This run uses the IHP SG13G2 PDK with a modified .lib file. The gates' delay, capacitance and power values were changed, so the results differ from those of the original IHP SG13G2. The other PDK files (.lef, .gds, wire RC) are unchanged.

==> src/rtl/mem_bus_arbiter_if.sv <==
// Bus bundle for mem_bus_arbiter: core and program-loader request ports plus the memory port.
// slave is the arbiter's view, master is the environment's view (requesters and memory).
interface mem_bus_arbiter_if #(
    parameter int unsigned AW = 32
);
    logic          core_req;
    logic          core_we;
    logic [AW-1:0] core_addr;
    logic [31:0]   core_wdata;
    logic [31:0]   core_rdata;
    logic          core_ready;

    logic          ldr_req;
    logic          ldr_we;
    logic [AW-1:0] ldr_addr;
    logic [31:0]   ldr_wdata;
    logic [31:0]   ldr_rdata;
    logic          ldr_ready;

    logic          mem_en;
    logic          mem_we;
    logic [AW-1:0] mem_addr;
    logic [31:0]   mem_wdata;
    logic [31:0]   mem_rdata;

    modport slave (
        input  core_req, core_we, core_addr, core_wdata,
        output core_rdata, core_ready,
        input  ldr_req, ldr_we, ldr_addr, ldr_wdata,
        output ldr_rdata, ldr_ready,
        output mem_en, mem_we, mem_addr, mem_wdata,
        input  mem_rdata
    );

    modport master (
        output core_req, core_we, core_addr, core_wdata,
        input  core_rdata, core_ready,
        output ldr_req, ldr_we, ldr_addr, ldr_wdata,
        input  ldr_rdata, ldr_ready,
        input  mem_en, mem_we, mem_addr, mem_wdata,
        output mem_rdata
    );
endinterface

==> src/rtl/mem_bus_arbiter.sv <==
// Two-port (core / program loader) arbiter onto one fixed-latency memory port.
// Define ARB_ROUND_ROBIN_EN for round-robin arbitration; otherwise the loader has fixed priority.
module mem_bus_arbiter #(
    parameter int unsigned MEM_LAT = 2,
    parameter int unsigned AW      = 32
) (
    input logic              clk,
    input logic              rst,
    mem_bus_arbiter_if.slave bus
);
    typedef enum logic [1:0] {StIdle, StBusy, StDone} state_e;

    state_e        state;
    logic [3:0]    cnt;
    logic          grant_ldr;
`ifdef ARB_ROUND_ROBIN_EN
    logic          last_grant_ldr;
`endif

    logic          pick_ldr;
    logic          pick_we;
    logic [AW-1:0] pick_addr;
    logic [31:0]   pick_wdata;

    always_comb begin
`ifdef ARB_ROUND_ROBIN_EN
        // On a tie the port that did not win last time is served.
        pick_ldr = bus.ldr_req && (!bus.core_req || !last_grant_ldr);
`else
        pick_ldr = bus.ldr_req;
`endif
        pick_we    = pick_ldr ? bus.ldr_we    : bus.core_we;
        pick_addr  = pick_ldr ? bus.ldr_addr  : bus.core_addr;
        pick_wdata = pick_ldr ? bus.ldr_wdata : bus.core_wdata;
    end

    always_ff @(posedge clk) begin
        if (rst) begin
            state          <= StIdle;
            cnt            <= '0;
            grant_ldr      <= 1'b0;
            bus.mem_en     <= 1'b0;
            bus.mem_we     <= 1'b0;
            bus.mem_addr   <= '0;
            bus.mem_wdata  <= '0;
            bus.core_ready <= 1'b0;
            bus.ldr_ready  <= 1'b0;
            bus.core_rdata <= '0;
            bus.ldr_rdata  <= '0;
`ifdef ARB_ROUND_ROBIN_EN
            last_grant_ldr <= 1'b1;
`endif
        end else begin
            bus.core_ready <= 1'b0;
            bus.ldr_ready  <= 1'b0;
            unique case (state)
                StIdle: begin
                    if (bus.core_req || bus.ldr_req) begin
                        grant_ldr     <= pick_ldr;
                        bus.mem_en    <= 1'b1;
                        bus.mem_we    <= pick_we;
                        bus.mem_addr  <= pick_addr;
                        bus.mem_wdata <= pick_wdata;
                        cnt           <= 4'(MEM_LAT - 1);
                        state         <= StBusy;
`ifdef ARB_ROUND_ROBIN_EN
                        last_grant_ldr <= pick_ldr;
`endif
                    end
                end
                StBusy: begin
                    if (cnt == '0) begin
                        bus.mem_en <= 1'b0;
                        state      <= StDone;
                        if (grant_ldr) begin
                            bus.ldr_ready <= 1'b1;
                        end else begin
                            bus.core_ready <= 1'b1;
                        end
                        // Writes leave the winner's read-data register untouched.
                        if (!bus.mem_we) begin
                            if (grant_ldr) begin
                                bus.ldr_rdata <= bus.mem_rdata;
                            end else begin
                                bus.core_rdata <= bus.mem_rdata;
                            end
                        end
                    end else begin
                        cnt <= cnt - 4'd1;
                    end
                end
                StDone: begin
                    state <= StIdle;
                end
                default: begin
                    state <= StIdle;
                end
            endcase
        end
    end
endmodule

==> src/flat_wrapper.sv <==
// flat-port wrapper written by rule: the top's interface ports become plain ports
module mem_bus_arbiter_flat 
#(
    parameter int unsigned MEM_LAT = 2,
    parameter int unsigned AW      = 32
)
  (clk, rst, bus_core_req, bus_core_we, bus_core_addr, bus_core_wdata, bus_core_rdata, bus_core_ready, bus_ldr_req, bus_ldr_we, bus_ldr_addr, bus_ldr_wdata, bus_ldr_rdata, bus_ldr_ready, bus_mem_en, bus_mem_we, bus_mem_addr, bus_mem_wdata, bus_mem_rdata);
  mem_bus_arbiter_if #(.AW(AW)) bus_i ();
  input logic clk;
  input logic rst;
  input wire logic [$bits(bus_i.core_req)-1:0] bus_core_req;
  input wire logic [$bits(bus_i.core_we)-1:0] bus_core_we;
  input wire logic [$bits(bus_i.core_addr)-1:0] bus_core_addr;
  input wire logic [$bits(bus_i.core_wdata)-1:0] bus_core_wdata;
  output wire logic [$bits(bus_i.core_rdata)-1:0] bus_core_rdata;
  output wire logic [$bits(bus_i.core_ready)-1:0] bus_core_ready;
  input wire logic [$bits(bus_i.ldr_req)-1:0] bus_ldr_req;
  input wire logic [$bits(bus_i.ldr_we)-1:0] bus_ldr_we;
  input wire logic [$bits(bus_i.ldr_addr)-1:0] bus_ldr_addr;
  input wire logic [$bits(bus_i.ldr_wdata)-1:0] bus_ldr_wdata;
  output wire logic [$bits(bus_i.ldr_rdata)-1:0] bus_ldr_rdata;
  output wire logic [$bits(bus_i.ldr_ready)-1:0] bus_ldr_ready;
  output wire logic [$bits(bus_i.mem_en)-1:0] bus_mem_en;
  output wire logic [$bits(bus_i.mem_we)-1:0] bus_mem_we;
  output wire logic [$bits(bus_i.mem_addr)-1:0] bus_mem_addr;
  output wire logic [$bits(bus_i.mem_wdata)-1:0] bus_mem_wdata;
  input wire logic [$bits(bus_i.mem_rdata)-1:0] bus_mem_rdata;
  assign bus_i.core_req = bus_core_req;
  assign bus_i.core_we = bus_core_we;
  assign bus_i.core_addr = bus_core_addr;
  assign bus_i.core_wdata = bus_core_wdata;
  assign bus_core_rdata = bus_i.core_rdata;
  assign bus_core_ready = bus_i.core_ready;
  assign bus_i.ldr_req = bus_ldr_req;
  assign bus_i.ldr_we = bus_ldr_we;
  assign bus_i.ldr_addr = bus_ldr_addr;
  assign bus_i.ldr_wdata = bus_ldr_wdata;
  assign bus_ldr_rdata = bus_i.ldr_rdata;
  assign bus_ldr_ready = bus_i.ldr_ready;
  assign bus_mem_en = bus_i.mem_en;
  assign bus_mem_we = bus_i.mem_we;
  assign bus_mem_addr = bus_i.mem_addr;
  assign bus_mem_wdata = bus_i.mem_wdata;
  assign bus_i.mem_rdata = bus_mem_rdata;
  mem_bus_arbiter #(.MEM_LAT(MEM_LAT), .AW(AW)) u_core (.clk(clk), .rst(rst), .bus(bus_i));
endmodule
==> config.mk <==
export PLATFORM = ihp-sg13g2
export DESIGN_NAME = mem_bus_arbiter_flat
export DESIGN_NICKNAME = d
export VERILOG_FILES = /design/src/rtl/mem_bus_arbiter_if.sv /design/src/rtl/mem_bus_arbiter.sv /design/src/flat_wrapper.sv
export SDC_FILE = /design/constraint.sdc
export NUM_CORES = 1
export LEC_CHECK = 0
export BUFFER_PORTS_ARGS = -buffer_cell sg13g2_buf_4
export CORE_ASPECT_RATIO = 1.1
export CORE_MARGIN = 22
export CORE_UTILIZATION = 51
export CTS_BUF_LIST = sg13g2_buf_16
export DETAILED_ROUTE_END_ITERATION = 8
export LIB_FILES = /design/modified/sg13g2_stdcell_typ_1p20V_25C.lib
export PLACE_DENSITY_LB_ADDON = 0.3
export SYNTH_ARGS = -nofsm -noshare
export SYNTH_HDL_FRONTEND = slang
export SYNTH_SLANG_ARGS = --single-unit
export TNS_END_PERCENT = 20
==> constraint.sdc <==
create_clock -name clk -period 1.4 [get_ports clk]
set_input_delay 0.21 -clock clk [delete_from_list [all_inputs] [get_ports clk]]
set_output_delay 0.21 -clock clk [all_outputs]
set_load 0.02 [all_outputs]
==> ihp-sg13g2_excerpts/config.mk <==
# Some lines of ihp-sg13g2/config.mk
# A value set with ?= is a default, which the design's own settings replace.
export DONT_USE_CELLS += \
sg13g2_lgcp_1 \
sg13g2_sighold \
sg13g2_slgcp_1 \
sg13g2_dfrbp_2
export CORE_MARGIN ?= 17.5
export PLACE_DENSITY ?= 0.65
export MIN_ROUTING_LAYER    ?= Metal2
export MAX_ROUTING_LAYER    ?= Metal5
==> ihp-sg13g2_excerpts/tech.lef <==
# Some lines of ihp-sg13g2/lef/sg13g2_tech.lef
LAYER Metal1
  TYPE ROUTING ;
  DIRECTION HORIZONTAL ;
  PITCH 0.42 ;
  WIDTH 0.16 ;
END Metal1
LAYER Metal2
  TYPE ROUTING ;
  DIRECTION VERTICAL ;
  PITCH 0.48 ;
  WIDTH 0.20 ;
END Metal2
LAYER Metal3
  TYPE ROUTING ;
  DIRECTION HORIZONTAL ;
  PITCH 0.42 ;
  WIDTH 0.20 ;
END Metal3
LAYER Metal4
  TYPE ROUTING ;
  DIRECTION VERTICAL ;
  PITCH 0.48 ;
  WIDTH 0.20 ;
END Metal4
LAYER Metal5
  TYPE ROUTING ;
  DIRECTION HORIZONTAL ;
  PITCH 0.42 ;
  WIDTH 0.20 ;
END Metal5
# Some lines of ihp-sg13g2/lef/sg13g2_stdcell.lef
SITE CoreSite
  CLASS CORE ;
  SIZE 0.48 BY 3.78 ;
END CoreSite
==> ihp-sg13g2_excerpts/setRC.tcl <==
# Some lines of ihp-sg13g2/setRC.tcl
# Resistance in kohm and capacitance in pF, per um of wire. Final timing uses extracted values instead.
set_layer_rc -layer Metal2 -resistance 2.53519E-03 -capacitance 1.69121E-04
set_layer_rc -layer Metal3 -resistance 1.54329E-03 -capacitance 1.82832E-04
set_layer_rc -layer Metal4 -resistance 6.31424E-04 -capacitance 1.66454E-04
set_layer_rc -layer Metal5 -resistance 6.84051E-04 -capacitance 8.57431E-05
set_wire_rc -signal -resistance 2.07259E-03 -capacitance 1.73072E-04
set_wire_rc -clock -resistance 2.48603E-03 -capacitance 1.44812E-04
==> ihp-sg13g2_excerpts/modified/cells.lib <==
/* modified .lib: these are not the original PDK's values */
/* An excerpt, not the whole library; the values are the modified ones that the flow read. It holds,
   for a selection of cell families, the type with the most total area after synthesis of run 1.
   Some cells of the worst setup path after layout of run 1 are included. Delay tables are given for
   some arcs of that path, cut to the rows and columns near its slews and loads. Of an arc's
   conditions, only those that set its delay on the path are kept. Further tables are examples, with
   their first few index points only. Everything else is left out. */
/* /design/modified/sg13g2_stdcell_typ_1p20V_25C.lib (modified) */
library (sg13g2_stdcell_typ_1p20V_25C) {
  delay_model : table_lookup;
  capacitive_load_unit (1,pf);
  leakage_power_unit : "1pW";
  time_unit : "1ns";
  voltage_unit : "1V";
  nom_voltage : 1.2;
  power_lut_template (POWER_7x7ds1) {
    variable_1 : input_transition_time;
    variable_2 : total_output_net_capacitance;
  }
  lu_table_template (TIMING_DELAY_7x7ds1) {
    variable_1 : input_net_transition;
    variable_2 : total_output_net_capacitance;
  }
  power_lut_template (passive_POWER_7x1ds1) {
    variable_1 : input_transition_time;
  }
  cell (sg13g2_a21oi_1) {
    area : 9.072;
    cell_leakage_power : 248.415;
    pin (Y) {
      direction : "output";
      function : "!((A1*A2)+B1)";
      max_capacitance : 0.3;
      timing () {
        related_pin : "A1";
        timing_sense : negative_unate;
        timing_type : combinational;
        cell_rise (TIMING_DELAY_7x7ds1) {
          index_1 ("0.0186, 0.0966, 0.174");
          index_2 ("0.001, 0.0234, 0.039");
          values ( \
            "0.0337753, 0.128666, 0.19349", \
            "0.0523064, 0.152037, 0.217166", \
            "0.0624504, 0.171685, 0.237643" \
          );
        }
      }
    }
    pin (A1) {
      direction : "input";
      capacitance : 0.00340573;
      rise_capacitance : 0.00337409;
      fall_capacitance : 0.00343737;
    }
    pin (A2) {
      direction : "input";
      capacitance : 0.00344592;
      rise_capacitance : 0.00349828;
      fall_capacitance : 0.00339357;
    }
    pin (B1) {
      direction : "input";
      capacitance : 0.00325247;
      rise_capacitance : 0.00333214;
      fall_capacitance : 0.0031728;
    }
  }
  cell (sg13g2_and2_1) {
    area : 9.072;
    cell_leakage_power : 273.844;
    pin (X) {
      direction : "output";
      function : "(A*B)";
      max_capacitance : 0.3;
      timing () {
        related_pin : "A";
        timing_sense : positive_unate;
        timing_type : combinational;
        cell_rise (TIMING_DELAY_7x7ds1) {
          index_1 ("0.0186, 0.0966, 0.174");
          index_2 ("0.001, 0.0234, 0.039");
          values ( \
            "0.0556899, 0.113469, 0.150179", \
            "0.0827292, 0.141326, 0.177972", \
            "0.100473, 0.159764, 0.1966" \
          );
        }
      }
    }
    pin (A) {
      direction : "input";
      capacitance : 0.00289852;
      rise_capacitance : 0.00290058;
      fall_capacitance : 0.00289644;
    }
    pin (B) {
      direction : "input";
      capacitance : 0.00289118;
      rise_capacitance : 0.00295203;
      fall_capacitance : 0.00283032;
    }
  }
  cell (sg13g2_buf_1) {
    area : 7.2576;
    cell_leakage_power : 162.166;
    pin (X) {
      direction : "output";
      function : "A";
      max_capacitance : 0.3;
      timing () {
        related_pin : "A";
        timing_sense : positive_unate;
        timing_type : combinational;
        cell_rise (TIMING_DELAY_7x7ds1) {
          index_1 ("0.0186, 0.0966, 0.174");
          index_2 ("0.001, 0.0234, 0.039, 0.0648");
          values ( \
            "0.0392637, 0.0910989, 0.125524, 0.182347", \
            "0.0655497, 0.11789, 0.152371, 0.209105", \
            "0.0819925, 0.134915, 0.169331, 0.22616" \
          );
        }
      }
    }
    pin (A) {
      direction : "input";
      capacitance : 0.00237656;
      rise_capacitance : 0.00240737;
      fall_capacitance : 0.00234575;
    }
  }
  cell (sg13g2_dfrbpq_1) {
    area : 48.9888;
    cell_leakage_power : 903.613;
    pin (Q) {
      direction : "output";
      function : "IQ";
      max_capacitance : 0.3;
      timing () {
        related_pin : "CLK";
        timing_sense : non_unate;
        timing_type : rising_edge;
        cell_fall (TIMING_DELAY_7x7ds1) {
          index_1 ("0.0186, 0.0966");
          index_2 ("0.001, 0.0234, 0.039");
          values ( \
            "0.137314, 0.186115, 0.216921", \
            "0.170786, 0.219699, 0.250627" \
          );
        }
      }
    }
    pin (CLK) {
      direction : "input";
      capacitance : 0.00335131;
      rise_capacitance : 0.00359291;
      fall_capacitance : 0.00306944;
      internal_power () {
        rise_power (passive_POWER_7x1ds1) {
          index_1 ("0.0186, 0.0966");
          values ( \
            "0.0104945, 0.0101275" \
          );
        }
      }
    }
    pin (D) {
      direction : "input";
      capacitance : 0.00171774;
      rise_capacitance : 0.00170553;
      fall_capacitance : 0.00172996;
    }
    pin (RESET_B) {
      direction : "input";
      capacitance : 0.00615486;
      rise_capacitance : 0.00616687;
      fall_capacitance : 0.00614484;
    }
    ff (IQ,IQN) {
      clear : "RESET_B'";
      clocked_on : "CLK";
      next_state : "D";
    }
  }
  cell (sg13g2_inv_1) {
    area : 5.4432;
    cell_leakage_power : 134.197;
    pin (Y) {
      direction : "output";
      function : "!(A)";
      max_capacitance : 0.3;
      timing () {
        related_pin : "A";
        timing_sense : negative_unate;
        timing_type : combinational;
        cell_rise (TIMING_DELAY_7x7ds1) {
          index_1 ("0.0186, 0.0966, 0.174");
          index_2 ("0.001, 0.0234, 0.039");
          values ( \
            "0.0156292, 0.0645216, 0.0973841", \
            "0.0302734, 0.096808, 0.13098", \
            "0.0375891, 0.122383, 0.16054" \
          );
        }
      }
    }
    pin (A) {
      direction : "input";
      capacitance : 0.00407178;
      rise_capacitance : 0.00414526;
      fall_capacitance : 0.00399831;
    }
  }
  cell (sg13g2_mux2_1) {
    area : 18.144;
    cell_leakage_power : 465.581;
    pin (X) {
      direction : "output";
      function : "(!S*A0)+(S*A1)";
      max_capacitance : 0.3;
      timing () {
        related_pin : "S";
        timing_sense : negative_unate;
        timing_type : combinational;
        when : "(A0 * !A1)";
        cell_fall (TIMING_DELAY_7x7ds1) {
          index_1 ("0.174, 0.3294");
          index_2 ("0.001, 0.0234");
          values ( \
            "0.189401, 0.25397", \
            "0.219306, 0.283968" \
          );
        }
      }
      internal_power () {
        related_pin : "S";
        rise_power (POWER_7x7ds1) {
          index_1 ("0.0186, 0.0966");
          index_2 ("0.001, 0.0234");
          values ( \
            "0.00943984, 0.00983566", \
            "0.00934485, 0.0097206" \
          );
        }
      }
    }
    pin (A0) {
      direction : "input";
      capacitance : 0.00289177;
      rise_capacitance : 0.00293593;
      fall_capacitance : 0.0028476;
    }
    pin (A1) {
      direction : "input";
      capacitance : 0.00299999;
      rise_capacitance : 0.00304398;
      fall_capacitance : 0.00295601;
    }
    pin (S) {
      direction : "input";
      capacitance : 0.00525232;
      rise_capacitance : 0.00530045;
      fall_capacitance : 0.00520419;
    }
  }
  cell (sg13g2_nand2b_1) {
    area : 9.072;
    cell_leakage_power : 227.654;
    pin (Y) {
      direction : "output";
      function : "!(!A_N*B)";
      max_capacitance : 0.3;
    }
    pin (A_N) {
      direction : "input";
      capacitance : 0.00280272;
      rise_capacitance : 0.00284012;
      fall_capacitance : 0.00276533;
    }
    pin (B) {
      direction : "input";
      capacitance : 0.00378171;
      rise_capacitance : 0.00392964;
      fall_capacitance : 0.0036338;
    }
  }
  cell (sg13g2_nand2b_2) {
    area : 14.5152;
    pin (Y) {
      direction : "output";
      function : "!(!A_N*B)";
      max_capacitance : 0.6;
      timing () {
        related_pin : "A_N";
        timing_sense : positive_unate;
        timing_type : combinational;
        cell_fall (TIMING_DELAY_7x7ds1) {
          index_1 ("0.0186, 0.0966, 0.174");
          index_2 ("0.001, 0.0468");
          values ( \
            "0.0968456, 0.216468", \
            "0.140745, 0.260626", \
            "0.17082, 0.292176" \
          );
        }
      }
    }
    pin (A_N) {
      direction : "input";
      capacitance : 0.0027496;
      rise_capacitance : 0.00279011;
      fall_capacitance : 0.0027091;
    }
    pin (B) {
      direction : "input";
      capacitance : 0.00701958;
      rise_capacitance : 0.00713547;
      fall_capacitance : 0.00690367;
    }
  }
  cell (sg13g2_nor3_1) {
    area : 9.072;
    cell_leakage_power : 262.432;
    pin (Y) {
      direction : "output";
      function : "!(A+B+C)";
      max_capacitance : 0.3;
      internal_power () {
        related_pin : "C";
        rise_power (POWER_7x7ds1) {
          index_1 ("0.0186, 0.0966");
          index_2 ("0.001, 0.0234");
          values ( \
            "0.0032716, 0.00363148", \
            "0.00312293, 0.0033952" \
          );
        }
      }
    }
    pin (A) {
      direction : "input";
      capacitance : 0.00319164;
      rise_capacitance : 0.00314834;
      fall_capacitance : 0.00323493;
    }
    pin (B) {
      direction : "input";
      capacitance : 0.0032036;
      rise_capacitance : 0.00319341;
      fall_capacitance : 0.00321379;
    }
    pin (C) {
      direction : "input";
      capacitance : 0.00307269;
      rise_capacitance : 0.00315475;
      fall_capacitance : 0.00299062;
    }
  }
  cell (sg13g2_nor4_2) {
    area : 21.7728;
    pin (Y) {
      direction : "output";
      function : "!(A+B+C+D)";
      max_capacitance : 0.6;
      timing () {
        related_pin : "B";
        timing_sense : negative_unate;
        timing_type : combinational;
        cell_rise (TIMING_DELAY_7x7ds1) {
          index_1 ("0.0186, 0.0966, 0.174");
          index_2 ("0.001, 0.0468");
          values ( \
            "0.111722, 0.400269", \
            "0.138361, 0.428303", \
            "0.155698, 0.450599" \
          );
        }
      }
    }
    pin (A) {
      direction : "input";
      capacitance : 0.00610441;
      rise_capacitance : 0.00603389;
      fall_capacitance : 0.00617492;
    }
    pin (B) {
      direction : "input";
      capacitance : 0.00606019;
      rise_capacitance : 0.0060418;
      fall_capacitance : 0.00607857;
    }
    pin (C) {
      direction : "input";
      capacitance : 0.00601238;
      rise_capacitance : 0.00604216;
      fall_capacitance : 0.00598261;
    }
    pin (D) {
      direction : "input";
      capacitance : 0.00586601;
      rise_capacitance : 0.0060618;
      fall_capacitance : 0.00567022;
    }
  }
  cell (sg13g2_o21ai_1) {
    area : 9.072;
    cell_leakage_power : 182.362;
    pin (Y) {
      direction : "output";
      function : "!((A1+A2)*B1)";
      max_capacitance : 0.3;
      timing () {
        related_pin : "A1";
        timing_sense : negative_unate;
        timing_type : combinational;
        cell_rise (TIMING_DELAY_7x7ds1) {
          index_1 ("0.0186, 0.0966, 0.174");
          index_2 ("0.001, 0.0234, 0.039");
          values ( \
            "0.0768677, 0.257171, 0.380632", \
            "0.109651, 0.294437, 0.418223", \
            "0.130967, 0.32633, 0.450569" \
          );
        }
      }
    }
    pin (A1) {
      direction : "input";
      capacitance : 0.00394471;
      rise_capacitance : 0.00405309;
      fall_capacitance : 0.00383634;
    }
    pin (A2) {
      direction : "input";
      capacitance : 0.0039085;
      rise_capacitance : 0.00412722;
      fall_capacitance : 0.00368978;
    }
    pin (B1) {
      direction : "input";
      capacitance : 0.00375527;
      rise_capacitance : 0.00386056;
      fall_capacitance : 0.00364998;
    }
  }
  cell (sg13g2_or2_1) {
    area : 9.072;
    cell_leakage_power : 187.279;
    pin (X) {
      direction : "output";
      function : "(A+B)";
      max_capacitance : 0.3;
      timing () {
        related_pin : "A";
        timing_sense : positive_unate;
        timing_type : combinational;
        cell_rise (TIMING_DELAY_7x7ds1) {
          index_1 ("0.0186, 0.0966, 0.174");
          index_2 ("0.001, 0.0234, 0.039");
          values ( \
            "0.0383294, 0.0831919, 0.112726", \
            "0.0636007, 0.108819, 0.13839", \
            "0.079898, 0.125708, 0.15525" \
          );
        }
      }
    }
    pin (A) {
      direction : "input";
      capacitance : 0.00254281;
      rise_capacitance : 0.00253308;
      fall_capacitance : 0.00255254;
    }
    pin (B) {
      direction : "input";
      capacitance : 0.00236603;
      rise_capacitance : 0.00241943;
      fall_capacitance : 0.00231263;
    }
  }
  cell (sg13g2_tiehi) {
    area : 7.2576;
    cell_leakage_power : 80.7119;
    pin (L_HI) {
      direction : "output";
      function : "1";
    }
  }
}
Results with the modified .lib:
# Word level (Yosys, flattened, before mapping)
# Index checks and enable logic that the tools add are counted.
word_totals:
  regBits: 139
  inputBits: 166
  output_inout_bits: 132
  word_cells: 45
op_classes:
  n_addsub: 1
  eq_ne: 4
  muxes: 14
  bitwise_logic: 4
  n_reduce_logical: 11
ops:
  columns: ["op", "count"]
  rows:
  - ["$mux W32", 2]
  - ["$mux W4", 2]
  - ["$pmux W4 S2", 1]
  - ["$reduce_and A4 Y1", 2]
  - ["$reduce_and A3 Y1", 2]
  - ["$mux W1", 5]
  - ["$logic_not A4 Y1", 1]
  - ["$mux W2", 2]
  - ["$ne A2 B1 Y1 const B", 2]
  - ["$not A1 Y1", 4]
  - ["$pmux W2 S2", 1]
  - ["$reduce_and A2 Y1", 2]
  - ["$sub A4 B1 Y4 const B", 1]
  - ["$reduce_or A3 Y1", 1]
  - ["$eq A2 B1 Y1 const B", 1]
  - ["$logic_not A2 Y1", 1]
  - ["$ne A2 B2 Y1 const B", 1]
  - ["$pmux W1 S2", 1]
  - ["$reduce_bool A2 Y1", 1]
  - ["$logic_or A1 B1 Y1", 1]

# Depth between registers and ports, before layout
# Gate-level depths: netlist of run 1.
depth:
  ltp_word: 3
  ltp_mapped: 7
  depth_no_buf: 3

# Worst setup path after synthesis of run 1
# Ideal clock, no wire load.
synth_timing:
  path_type: "register to register"
  start: "register u_core.state[1]"
  end: "register u_core.bus.ldr_rdata[0] (netlist name)"
  setup_ns: 0.108
  arrival_ns: 1.001
  required_time_ns: 1.292
  slack_ns: 0.290
  stages_incl_launch_ff: 5
  n_path_buf: 1
  period_less_slack_ns: 1.110
  cell_sequence: "dfrbpq_1 > nand2b_2 > nor4_2 > buf_8 > mux2_1"
synth_between:
  elab_chain_cells: 2
synth_lines:
  columns: ["item", "line", "rtl"]
  rows:
  - ["start, declared", "mem_bus_arbiter.sv:13", "state_e state;"]
  - ["start signal, assigned", "mem_bus_arbiter.sv:39", "state <= StIdle;"]
  - ["start signal, assigned", "mem_bus_arbiter.sv:65", "state <= StBusy;"]
  - ["start signal, assigned", "mem_bus_arbiter.sv:74", "state <= StDone;"]
  - ["$eq A2 B1 Y1", "mem_bus_arbiter.sv:56", "unique case (state)"]
  - ["$reduce_and A4 Y1 (no line)", null, null]
# Every way passes these cells.
# A chain may end at the register's enable or synchronous reset.

# Final worst setup path of run 1
layout_timing:
  start: "register u_core.state[1]"
  end: "register u_core.bus.ldr_rdata[30] (netlist name)"
layout_between:
  elab_chain_cells: 2
layout_lines:
  columns: ["item", "line"]
  rows:
  - ["$eq A2 B1 Y1", "mem_bus_arbiter.sv:56"]
  - ["$reduce_and A4 Y1 (no line)", null]
# Every way passes these cells.

# The excerpt's cells in the synthesized netlist of run 1
synth_cells_by_type:
  columns: ["lib_cell", "count", "area_um2"]
  rows:
  - ["dfrbpq_1", 139, 6809.4]
  - ["mux2_1", 127, 2304.3]
  - ["nor3_1", 135, 1224.7]
  - ["a21oi_1", 70, 635.0]
  - ["buf_1", 63, 457.2]
  - ["o21ai_1", 6, 54.4]
  - ["or2_1", 3, 27.2]
  - ["nor4_2", 1, 21.8]
  - ["nand2b_1", 2, 18.1]
  - ["nand2b_2", 1, 14.5]
  - ["and2_1", 1, 9.1]
  - ["tiehi", 1, 7.3]
  - ["inv_1", 1, 5.4]
  - ["other types (13)", 120, 1184.8]
  - ["total", 670, 12773.4]

# Worst setup path after layout of run 1, arc by arc
# With extracted wires. A load is pins plus wire; the timer also models wire resistance, so a delay can differ from the table's value at that load.
layout_path_start:
  path_type: "register to register"
  launch_clock_arrival_ns: 0.2144
layout_path_arcs:
  columns: ["lib_cell", "arc", "edges", "input_wire_delay_ns", "input_transition_ns", "load_cap_pF", "cell_delay_ns", "out_arrival_ns"]
  rows:
  - ["dfrbpq_1", "CLK to Q", "rise to fall", 0.0000, 0.0156, 0.0226, 0.1830, 0.3975]
  - ["nand2b_2", "A_N to Y", "fall to fall", 0.0002, 0.0681, 0.0272, 0.1932, 0.5908]
  - ["nor4_2", "B to Y", "fall to rise", 0.0003, 0.1185, 0.0027, 0.1541, 0.7452]
  - ["buf_1", "A to X", "rise to rise", 0.0000, 0.0952, 0.0325, 0.1372, 0.8824]
  - ["buf_1", "A to X", "rise to rise", 0.0002, 0.1094, 0.0596, 0.1995, 1.0821]
  - ["mux2_1", "S to X", "rise to fall", 0.0017, 0.1952, 0.0052, 0.2055, 1.2893]
layout_capture:
  arrival_ns: 1.2893
  required_time_ns: 1.5081
  slack_ns: 0.2188

Results with the modified .lib:
==> run_results.csv, run 1 <==
group,metric,value,unit
pwr,power.switching,2.95,mW
place,dpl_cell_area,18300,um2
place,hpwlAfterDp,27.8,mm
worst_setup_path,critPathTopFamily,"buffers and inverters",
worst_setup_path,criticalPathCategory,"flop to flop",
yosys,yosysSeqAreaShare,53.3,%
floorplanning,tap_cells,0,
timing,drv_fanout,1,
drt,drt-pass1-iter-count,4,
drt,drt_wl_total,36.9,mm
drt,drt-metal2-wl,20.8,mm
timing,post-route-period-util,84.4,%
worst_setup_path,path_buf_inv,2,
status,violations,"fanout limit",
floorplanning,core_area,24500,um2
worst_setup_path,crit_slowest_cell,"mux2_1",
min_path,min_to,"u_core.grant_ldr",
yosys,synthesis.area,12800,um2
clock_tree,clkSlewWorstSetupHoldPaths,20,ps
yosys,syn_avg_cell_area,19.1,um2
timing,tightest_slew,341,ps
yosys,synthesis.instances,670,
floorplanning,die_h,210,um
drt,wl_per_cell,30.8,um
clock_tree,clk_latency,230,ps
finish,fin_util,84.0,%
worst_setup_path,arrival,1290,ps
worst_setup_path,crit_path_max_fanout,8,
timing,fin_crit,1180,ps
finish,diodes,0,
timing,drv_slew,0,
finish,n_fill_cell,804,
grt,grt_usage,12.0,%
yosys,ys.flop_type,"dfrbpq_1",
timing,setup-violations-final,0,
clock_tree,cts.htree.levels,5,
clock_tree,clockRootBuffer,"buf_16",
timing,relSlewSlack,86.4,%
grt,antenna_found_initial,0,
finish,area_delta_synth_final,61.1,%
grt,grt_pass1_vias,7070,
yosys,synth_cell_types,26,
pwr,swShare,17.4,%
pwr,seq_power_share,33.3,%
pwr,pwr-share-comb,12.2,%
drt,drtIter0Drc,359,
drt,wl_metal3,14.9,mm
drt,vias,6654,
worst_setup_path,worst_r2r_endpoint,"u_core.bus.ldr_rdata[30]",
worst_setup_path,crit_required,1510,ps
finish,instances_no_fill,1198,
drt,drc,0,
run,cap_violations,0,
min_path,worst_hold_path_type,"primary input to flop",
timing,rsz0062_at_grt,"no",
clock_tree,cts.sinks,139,
drt,viasPerCell,5.55,
floorplanning,initial_utilization,52.1,%
yosys,yosysTopAreaCell,"dfrbpq_1",
finish,layout.nets,1355,
clock_tree,cts_tree,"done",
timing,max_freq,847,MHz
drt,routed.top_layer,"Metal5",
yosys,synth_most_common_cell,"dfrbpq_1",
timing,fin_setup_tns,0,ps
clock_tree,postCtsSetupRepairBufs,0,
clock_tree,postCtsHoldBufs,0,
status,status,"finished, violations left",
floorplanning,die_x,195,um
place,numPortBuffers,297,
floorplanning,boundaryPins,298,
worst_setup_path,cp-start-kind,"flop",
grt,grt.overflow.total,0,
worst_setup_path,max_stage_delay,210,ps
worst_setup_path,path_cells,"nand2b_2 > nor4_2 > buf_1 > buf_1 > mux2_1",
pwr,cellLeakagePower,758,nW
clock_tree,numCtsBuffers,49,
pwr,p_int,14.0,mW
yosys,ys_seq_elements,139,
worst_setup_path,rrSetupSlack,220,ps
pwr,powerDensity,823,nW/um2
finish,drive_gt1_share,30.2,%
finish,final_area,20600,um2
place,dp.cells,1138,
timing,hold_viol_final,0,
worst_setup_path,crit_path_end_kind,"flop",
grt,grt_pass1_wl,54.9,mm
floorplanning,rows,43,
timing,skew,15.7,ps
min_path,hp-start,"bus_ldr_req",
place,place_congestion,0.631,
yosys,ys_warn_count,1,
worst_setup_path,r2r_cells,5,
pwr,p_clk_share,54.5,%
worst_setup_path,worstReg2RegStart,"u_core.state[1]",
yosys,netlist.area_leader.share,53.3,%
drt,ant_nets,0,
floorplanning,die_area,40900,um2
min_path,hold_depth,3,
clock_tree,clock_path_buffers,3,
pwr,vdd.ir_drop.worst,9.30,mV
grt,grt_max_degree,17,
clock_tree,ctsResizeCount,0,
yosys,synth_commonest_cells,"dfrbpq_1, nor3_1, mux2_1, nor2b_1, a21oi_1",
yosys,synthTopCellsByArea,"dfrbpq_1, mux2_1, nor3_1",
worst_setup_path,cp_common_cell,"buf_1",
drt,dr_wl_metal4,1.17,mm
pwr,power,16.9,mW
==> registers in the layout, summed over array words and instances (netlist names) <==
register,count
u_core.bus.core_rdata,32
u_core.bus.ldr_rdata,32
u_core.bus.mem_addr,32
u_core.bus.mem_wdata,32
u_core.cnt,4
u_core.state,2
u_core.bus.core_ready,1
u_core.bus.ldr_ready,1
u_core.bus.mem_en,1
u_core.bus.mem_we,1
u_core.grant_ldr,1
==> layout by cell type (no fill, tap or decap) <==
master	n
buf_4	297
dfrbpq_1	139
tiehi	139
nor3_1	135
mux2_1	127
nor2b_1	97
buf_1	91
a21oi_1	70
buf_16	49
inv_1	12
buf_2	9
o21ai_1	6
nor2_1	4
or2_1	3
nand2b_1	2
a21o_1	2
nand3_1	2
nand2_1	2
nor4_1	2
mux2_2	2
nand2b_2	1
nor4_2	1
or2_2	1
or4_1	1
nor2b_2	1
a221oi_1	1
and2_1	1
buf_8	1
==> power by group through the flow <==
stage / Sequential [mW] / Combinational, mW / Clock [mW]
after floorplan: 5.79 / 0.797 / 0
after global placement: 5.65 / 2.00 / 0
after detailed placement: 5.66 / 2.03 / 0
after CTS: 5.64 / 2.06 / 9.24
after global routing: 5.66 / 2.20 / 9.42
final: 5.64 / 2.07 / 9.22
==> cells by family (layout without fill, tap and decap cells) <==
| kind of cell | count (synthesis) | in the layout | share of synthesized area, % |
|---|---|---|---|
| DFF | 139 | 139 | 53.3 |
| buffers and inverters | 69 | 459 | 4.43 |
| other | 1 | 139 | 0.0568 |
| and+or+nand+nor | 253 | 253 | 18.1 |
| AOI/OAI and AO/OA | 79 | 79 | 5.71 |
| muxes | 129 | 129 | 18.4 |
==> per-stage QoR <==
stage | setup WS [ps] | hold WS (ps)
2_1_floorplan | 290 | 247
4_1_cts | 212 | 177
5_1_grt | 146 | 173
3_5_place_dp | 240 | 251
6_report | 219 | 184
3_3_place_gp | 262 | 245
==> per-layer routing <==
layer | up-vias | GRT usage [%]
Metal1 | 3376 | -
Metal2 | 3119 | 31.9
Metal3 | 157 | 17.2
Metal4 | 2 | 0.660
Metal5 | - | 0
==> worst max path at each step <==
stage	start	end	slack, ps	cells past startpoint
floorplan	u_core.state[1]	u_core.bus.ldr_rdata[0]	290	4
global placement	u_core.state[1]	u_core.bus.ldr_rdata[3]	260	5
detailed placement	u_core.state[1]	u_core.bus.ldr_rdata[28]	240	5
CTS	u_core.state[1]	u_core.bus.ldr_rdata[30]	210	5
global route	u_core.state[1]	u_core.bus.ldr_rdata[30]	150	5
finish	u_core.state[1]	u_core.bus.ldr_rdata[30]	220	5
==> worst reg2reg max path, stage delays in order, from the launching register on <==
cell	delay (ps)
dfrbpq_1	180
nand2b_2	190
nor4_2	150
buf_1	140
buf_1	200
mux2_1	210
==> final cells by class <==
type / count / area [um2] / area share [%]
clock inverter: 11 / 59.9 / 0.291
inverter: 1 / 5.44 / 0.0265
timing repair buffer: 398 / 5080 / 24.7
multi-input combinational: 461 / 5390 / 26.2
clock buffer: 49 / 2220 / 10.8
sequential: 139 / 6810 / 33.1
tie: 139 / 1010 / 4.90
(Power assumes the default switching activity.)
==> inputs of run 2 (changes only) <==
==> constraint.sdc (replaced) <==
create_clock -name clk -period 1.2 [get_ports clk]
set_input_delay 0.18 -clock clk [delete_from_list [all_inputs] [get_ports clk]]
set_output_delay 0.18 -clock clk [all_outputs]
set_load 0.02 [all_outputs]
Results with the modified .lib:
==> run 2 against run 1 <==
The run still ends with fanout limit unresolved. Sequential share of layout area fell by 0.24 points. Non-clock buffer count rose by 9. Clock power rose by 17%. Clock skew fell by 4.6 ps. Global-route usage rose by 0.18 points. Die area did not move. Worst hold slack got worse by 16 ps. Via count rose by 1.7%. Register-to-register slack got worse by 120 ps. Critical endpoint is now u_core.bus.ldr_rdata[23].
==> run_results.csv, run 2 (synthesis gave the netlist of run 1 again) <==
group,metric,value,unit
status,status,"finished, violations left",
status,violations,"fanout limit",
drt,drt-metal2-wl,20.6,mm
drt,wl_per_cell,31.3,um
timing,hold_viol_final,0,
grt,grt_max_degree,17,
floorplanning,die_x,195,um
clock_tree,clk_latency,220,ps
timing,setup-violations-final,0,
finish,layout.nets,1364,
finish,layout_commonest_cell,"buf_4",
timing,fin_setup_tns,0,ps
clock_tree,postCtsSetupRepairBufs,0,
worst_setup_path,crit_required,1310,ps
drt,routed.top_layer,"Metal4",
finish,area_delta_synth_final,62.3,%
finish,diodes,0,
worst_setup_path,crit_path_end_kind,"flop",
drt,drt_wl_total,37.8,mm
floorplanning,die_h,210,um
floorplanning,die_area,40900,um2
clock_tree,clock_path_buffers,3,
floorplanning,core_area,24500,um2
drt,wl_metal3,15.3,mm
floorplanning,initial_utilization,52.1,%
drt,ant_nets,0,
floorplanning,tap_cells,0,
grt,grt_pass1_wl,56.0,mm
grt,grt_pass1_vias,7136,
drt,viasPerCell,5.60,
timing,fin_ws,99.7,ps
drt,vias,6764,
timing,skew,11.1,ps
floorplanning,rows,43,
worst_setup_path,criticalPathCategory,"flop to flop",
worst_setup_path,crit_slowest_cell,"nand2b_2",
drt,drc,0,
pwr,cellLeakagePower,751,nW
pwr,vdd.ir_drop.worst,10.7,mV
floorplanning,boundaryPins,298,
run,cap_violations,0,
pwr,power,19.8,mW
worst_setup_path,critPathTopFamily,"simple AND/OR/NAND/NOR gates",
place,numPortBuffers,297,
timing,tightest_slew,327,ps
worst_setup_path,crit_path_max_fanout,8,
grt,grt.overflow.total,0,
clock_tree,cts.htree.levels,5,
timing,drv_fanout,1,
worst_setup_path,cp-start-kind,"flop",
clock_tree,cts.sinks,139,
timing,fin_crit,1100,ps
finish,mostFrequentLayoutCells,"buf_4, dfrbpq_1, tiehi",
timing,max_freq,909,MHz
place,place_congestion,0.617,
timing,post-route-period-util,91.7,%
worst_setup_path,max_stage_delay,200,ps
drt,dr_wl_metal4,1.91,mm
pwr,powerDensity,956,nW/um2
drt,drt-pass1-iter-count,5,
worst_setup_path,path_cells,"nand2b_2 > nor4_2 > buf_8 > buf_2 > mux2_2",
timing,drv_slew,0,
min_path,worst_hold_path_type,"primary input to flop",
grt,grt_usage,12.2,%
place,hpwlAfterDp,27.7,mm
timing,rsz0062_at_grt,"no",
clock_tree,clkSlewWorstSetupHoldPaths,20,ps
grt,antenna_found_initial,0,
clock_tree,numCtsBuffers,49,
clock_tree,clockRootBuffer,"buf_16",
clock_tree,cts_tree,"done",
worst_setup_path,arrival,1210,ps
drt,drtIter0Drc,442,
finish,drive_gt1_share,31.2,%
timing,relSlewSlack,87.0,%
place,pre_cts_slack,58.1,ps
worst_setup_path,path_buf_inv,2,
clock_tree,postCtsHoldBufs,0,
-- run 2: worst paths after layout --
path / to / cells past startpoint / slack (ps) / startpoint
setup / recovery: u_core.bus.ldr_rdata[23] / 5 / 100 / u_core.state[1]
hold / removal: u_core.grant_ldr / 3 / 170 / bus_ldr_req
setup reg to reg: u_core.bus.ldr_rdata[23] / 5 / 100 / u_core.state[1]
hold reg to reg: u_core.bus.mem_wdata[30] / 2 / 250 / u_core.bus.mem_wdata[30]
-- run 2: repair_timing --
action / in CTS / in global routing
setup endpoints to repair: 0 / 7
resized for setup: 0 / 1
endpoints found under the hold margin: 0 / 0
-- run 2: cell type report --
cell class | count | area (um2)
multi-input cells | 461 | 5390
clock buffers | 49 | 2220
clock inverters | 11 | 59.9
fillers | 786 | 3770
tie cells | 139 | 1010
inverters | 1 | 5.44
flip-flops and latches | 139 | 6810
repair buffers | 407 | 5230
-- run 2: layer usage --
metal,global-route usage (%),vias up
Metal2,32.9,3151
Metal1,-,3393
Metal4,0.433,0
Metal5,0,-
Metal3,17.2,220
-- run 2: metrics by stage --
step | utilization (%) | cells | cell area [um2] | hold WS (ps)
finish | 84.6 | 1207 | 20700 | 168
global route | 84.6 | 1207 | 20700 | 163
CTS | 84.6 | 1207 | 20700 | 154
detailed placement | 75.3 | 1147 | 18400 | 251
global placement | 75.2 | 1146 | 18400 | 248
floorplan | - | 808 | 13800 | 247
-- run 2: worst min-delay path: stages --
cell and delay (ps):
buf_4 70, nand2_1 50, a21oi_1 50
-- run 2: where the power goes --
part	internal (mW)	switching, mW
sequential	6.43	0.156
combinational	1.40	1.06
clock	8.52	2.26
==> inputs of run 3 (changes only) <==
--- a/config.mk
+++ b/config.mk
@@ -9,7 +9,7 @@
 export CORE_ASPECT_RATIO = 1.1
 export CORE_MARGIN = 22
 export CORE_UTILIZATION = 51
-export CTS_BUF_LIST = sg13g2_buf_16
+export CTS_BUF_LIST = sg13g2_buf_8
 export DETAILED_ROUTE_END_ITERATION = 8
 export LIB_FILES = /design/modified/sg13g2_stdcell_typ_1p20V_25C.lib
 export PLACE_DENSITY_LB_ADDON = 0.3
Results with the modified .lib:
==> run 3 against run 2 <==
The run still ends with fanout limit unresolved. Register-to-register slack better by 20 ps. Setup slack better by 16 ps. Worst hold slack worse by 18 ps. Sequential share of layout area is 1.8 points higher. Count of clock-buffer cells in the layout stayed put. Critical path type unchanged. Largest cell class unchanged.
==> run_results.csv, run 3 (synthesis gave the netlist of run 1 again) <==
group,metric,value,unit
finish,layout_commonest_cell,"buf_4",
pwr,power.switching,2.83,mW
floorplanning,die_h,210,um
place,place_congestion,0.617,
timing,fin_setup_tns,0,ps
finish,mostFrequentLayoutCells,"buf_4, dfrbpq_1, tiehi",
floorplanning,tap_cells,0,
worst_setup_path,cp-start-kind,"flop",
drt,drc,0,
finish,regArea,6810,um2
timing,hold_viol_final,0,
clock_tree,cts.sinks,139,
floorplanning,core_area,24500,um2
timing,drv_slew,0,
drt,vias,6422,
timing,post-route-period-util,90.3,%
pwr,pwr-share-comb,16.1,%
drt,ant_nets,0,
status,violations,"fanout limit",
pwr,vdd.ir_drop.worst,13.4,mV
place,dp.cells,1147,
pwr,swShare,18.9,%
floorplanning,die_area,40900,um2
floorplanning,initial_utilization,52.1,%
clock_tree,clkSlewWorstSetupHoldPaths,20,ps
grt,grt_pass1_wl,51.9,mm
clock_tree,cts.htree.levels,5,
worst_setup_path,crit_path_end_kind,"flop",
run,cap_violations,0,
finish,multi_input_area,5390,um2
worst_setup_path,crit_path_max_fanout,8,
timing,rsz0062_at_grt,"no",
grt,antenna_found_initial,0,
drt,viasPerCell,5.32,
status,status,"finished, violations left",
pwr,powerDensity,762,nW/um2
timing,fin_crit,1080,ps
timing,tightest_slew,323,ps
place,numPortBuffers,297,
finish,n_fill_cell,937,
pwr,seq_power_share,43.9,%
floorplanning,boundaryPins,298,
place,hpwlAfterDp,27.7,mm
timing,relSlewSlack,87.1,%
pwr,p_clk_share,40.0,%
clock_tree,cts_tree,"done",
timing,skew,9.03,ps
clock_tree,clockRootBuffer,"buf_8",
floorplanning,rows,43,
drt,drt_wl_total,34.1,mm
pwr,cellLeakagePower,779,nW
min_path,worst_hold_path_type,"primary input to flop",
finish,layout.nets,1364,
clock_tree,numCtsBuffers,49,
grt,grt.overflow.total,0,
worst_setup_path,crit_required,1320,ps
timing,drv_fanout,1,
finish,diodes,0,
grt,grt_usage,11.1,%
timing,max_freq,923,MHz
floorplanning,die_x,195,um
clock_tree,postCtsHoldBufs,0,
worst_setup_path,criticalPathCategory,"flop to flop",
timing,setup-violations-final,0,
drt,drtIter0Drc,290,
drt,drt-pass1-iter-count,4,
drt,wl_per_cell,28.3,um
finish,instances_no_fill,1207,
finish,drive_gt1_share,31.2,%
pwr,p_int,12.1,mW
worst_setup_path,arrival,1210,ps
clock_tree,clock_path_buffers,3,
clock_tree,clk_latency,230,ps
grt,grt_max_degree,17,
grt,grt_pass1_vias,6918,
finish,area_delta_synth_final,53.9,%
## run 3: critical path, cell delays in order (launching register included)
cell	delay, ps
dfrbpq_1	180
nand2b_2	190
nor4_2	200
buf_8	100
buf_2	110
mux2_2	190
## run 3: what timing repair did
item	in CTS	in global routing
gates resized for setup	0	1
setup buffers	0	0
setup endpoints to repair	0	1
## run 3: worst paths after layout
check / from / endpoint / slack, ps / cells after the start
setup / recovery: u_core.state[1] / u_core.bus.ldr_rdata[23] / 120 / 5
hold / removal: bus_ldr_req / u_core.grant_ldr / 150 / 3
setup reg to reg: u_core.state[1] / u_core.bus.ldr_rdata[23] / 120 / 5
hold reg to reg: u_core.bus.mem_wdata[30] / u_core.bus.mem_wdata[30] / 250 / 2
## run 3: stage by stage
stage	utilization, %	total power, mW	cell area (um2)	setup slack, ps	hold WS (ps)
6_report	80.2	15.0	19700	116	151
5_1_grt	80.2	15.4	19700	37.4	143
4_1_cts	80.2	15.0	19700	59.9	140
3_5_place_dp	75.3	9.00	18400	58.1	251
3_3_place_gp	75.2	8.96	18400	108	248
2_1_floorplan	-	7.69	13800	90.2	247
## run 3: power groups by stage
stage,clock network (mW),registers (mW),logic [mW]
final,5.99,6.57,2.41
after global routing,6.26,6.59,2.58
after CTS,6.02,6.57,2.42
after detailed placement,0,6.60,2.40
after global placement,0,6.59,2.37
after floorplan,0,6.76,0.930
## run 3: layout make-up
| class | count | area share (%) |
|---|---|---|
| inverter | 1 | 0.0277 |
| sequential | 139 | 34.6 |
| multi-input combinational | 461 | 27.4 |
| timing repair buffer | 407 | 26.6 |
| clock buffer | 49 | 5.88 |
| tie | 139 | 5.13 |
| clock inverter | 11 | 0.305 |
## run 3: per-layer routing
layer | routed length, um | global-route usage (%)
Metal2 | 18800 | 28.7
Metal4 | 1030 | 0.682
Metal5 | 0 | 0
Metal3 | 14300 | 16.7
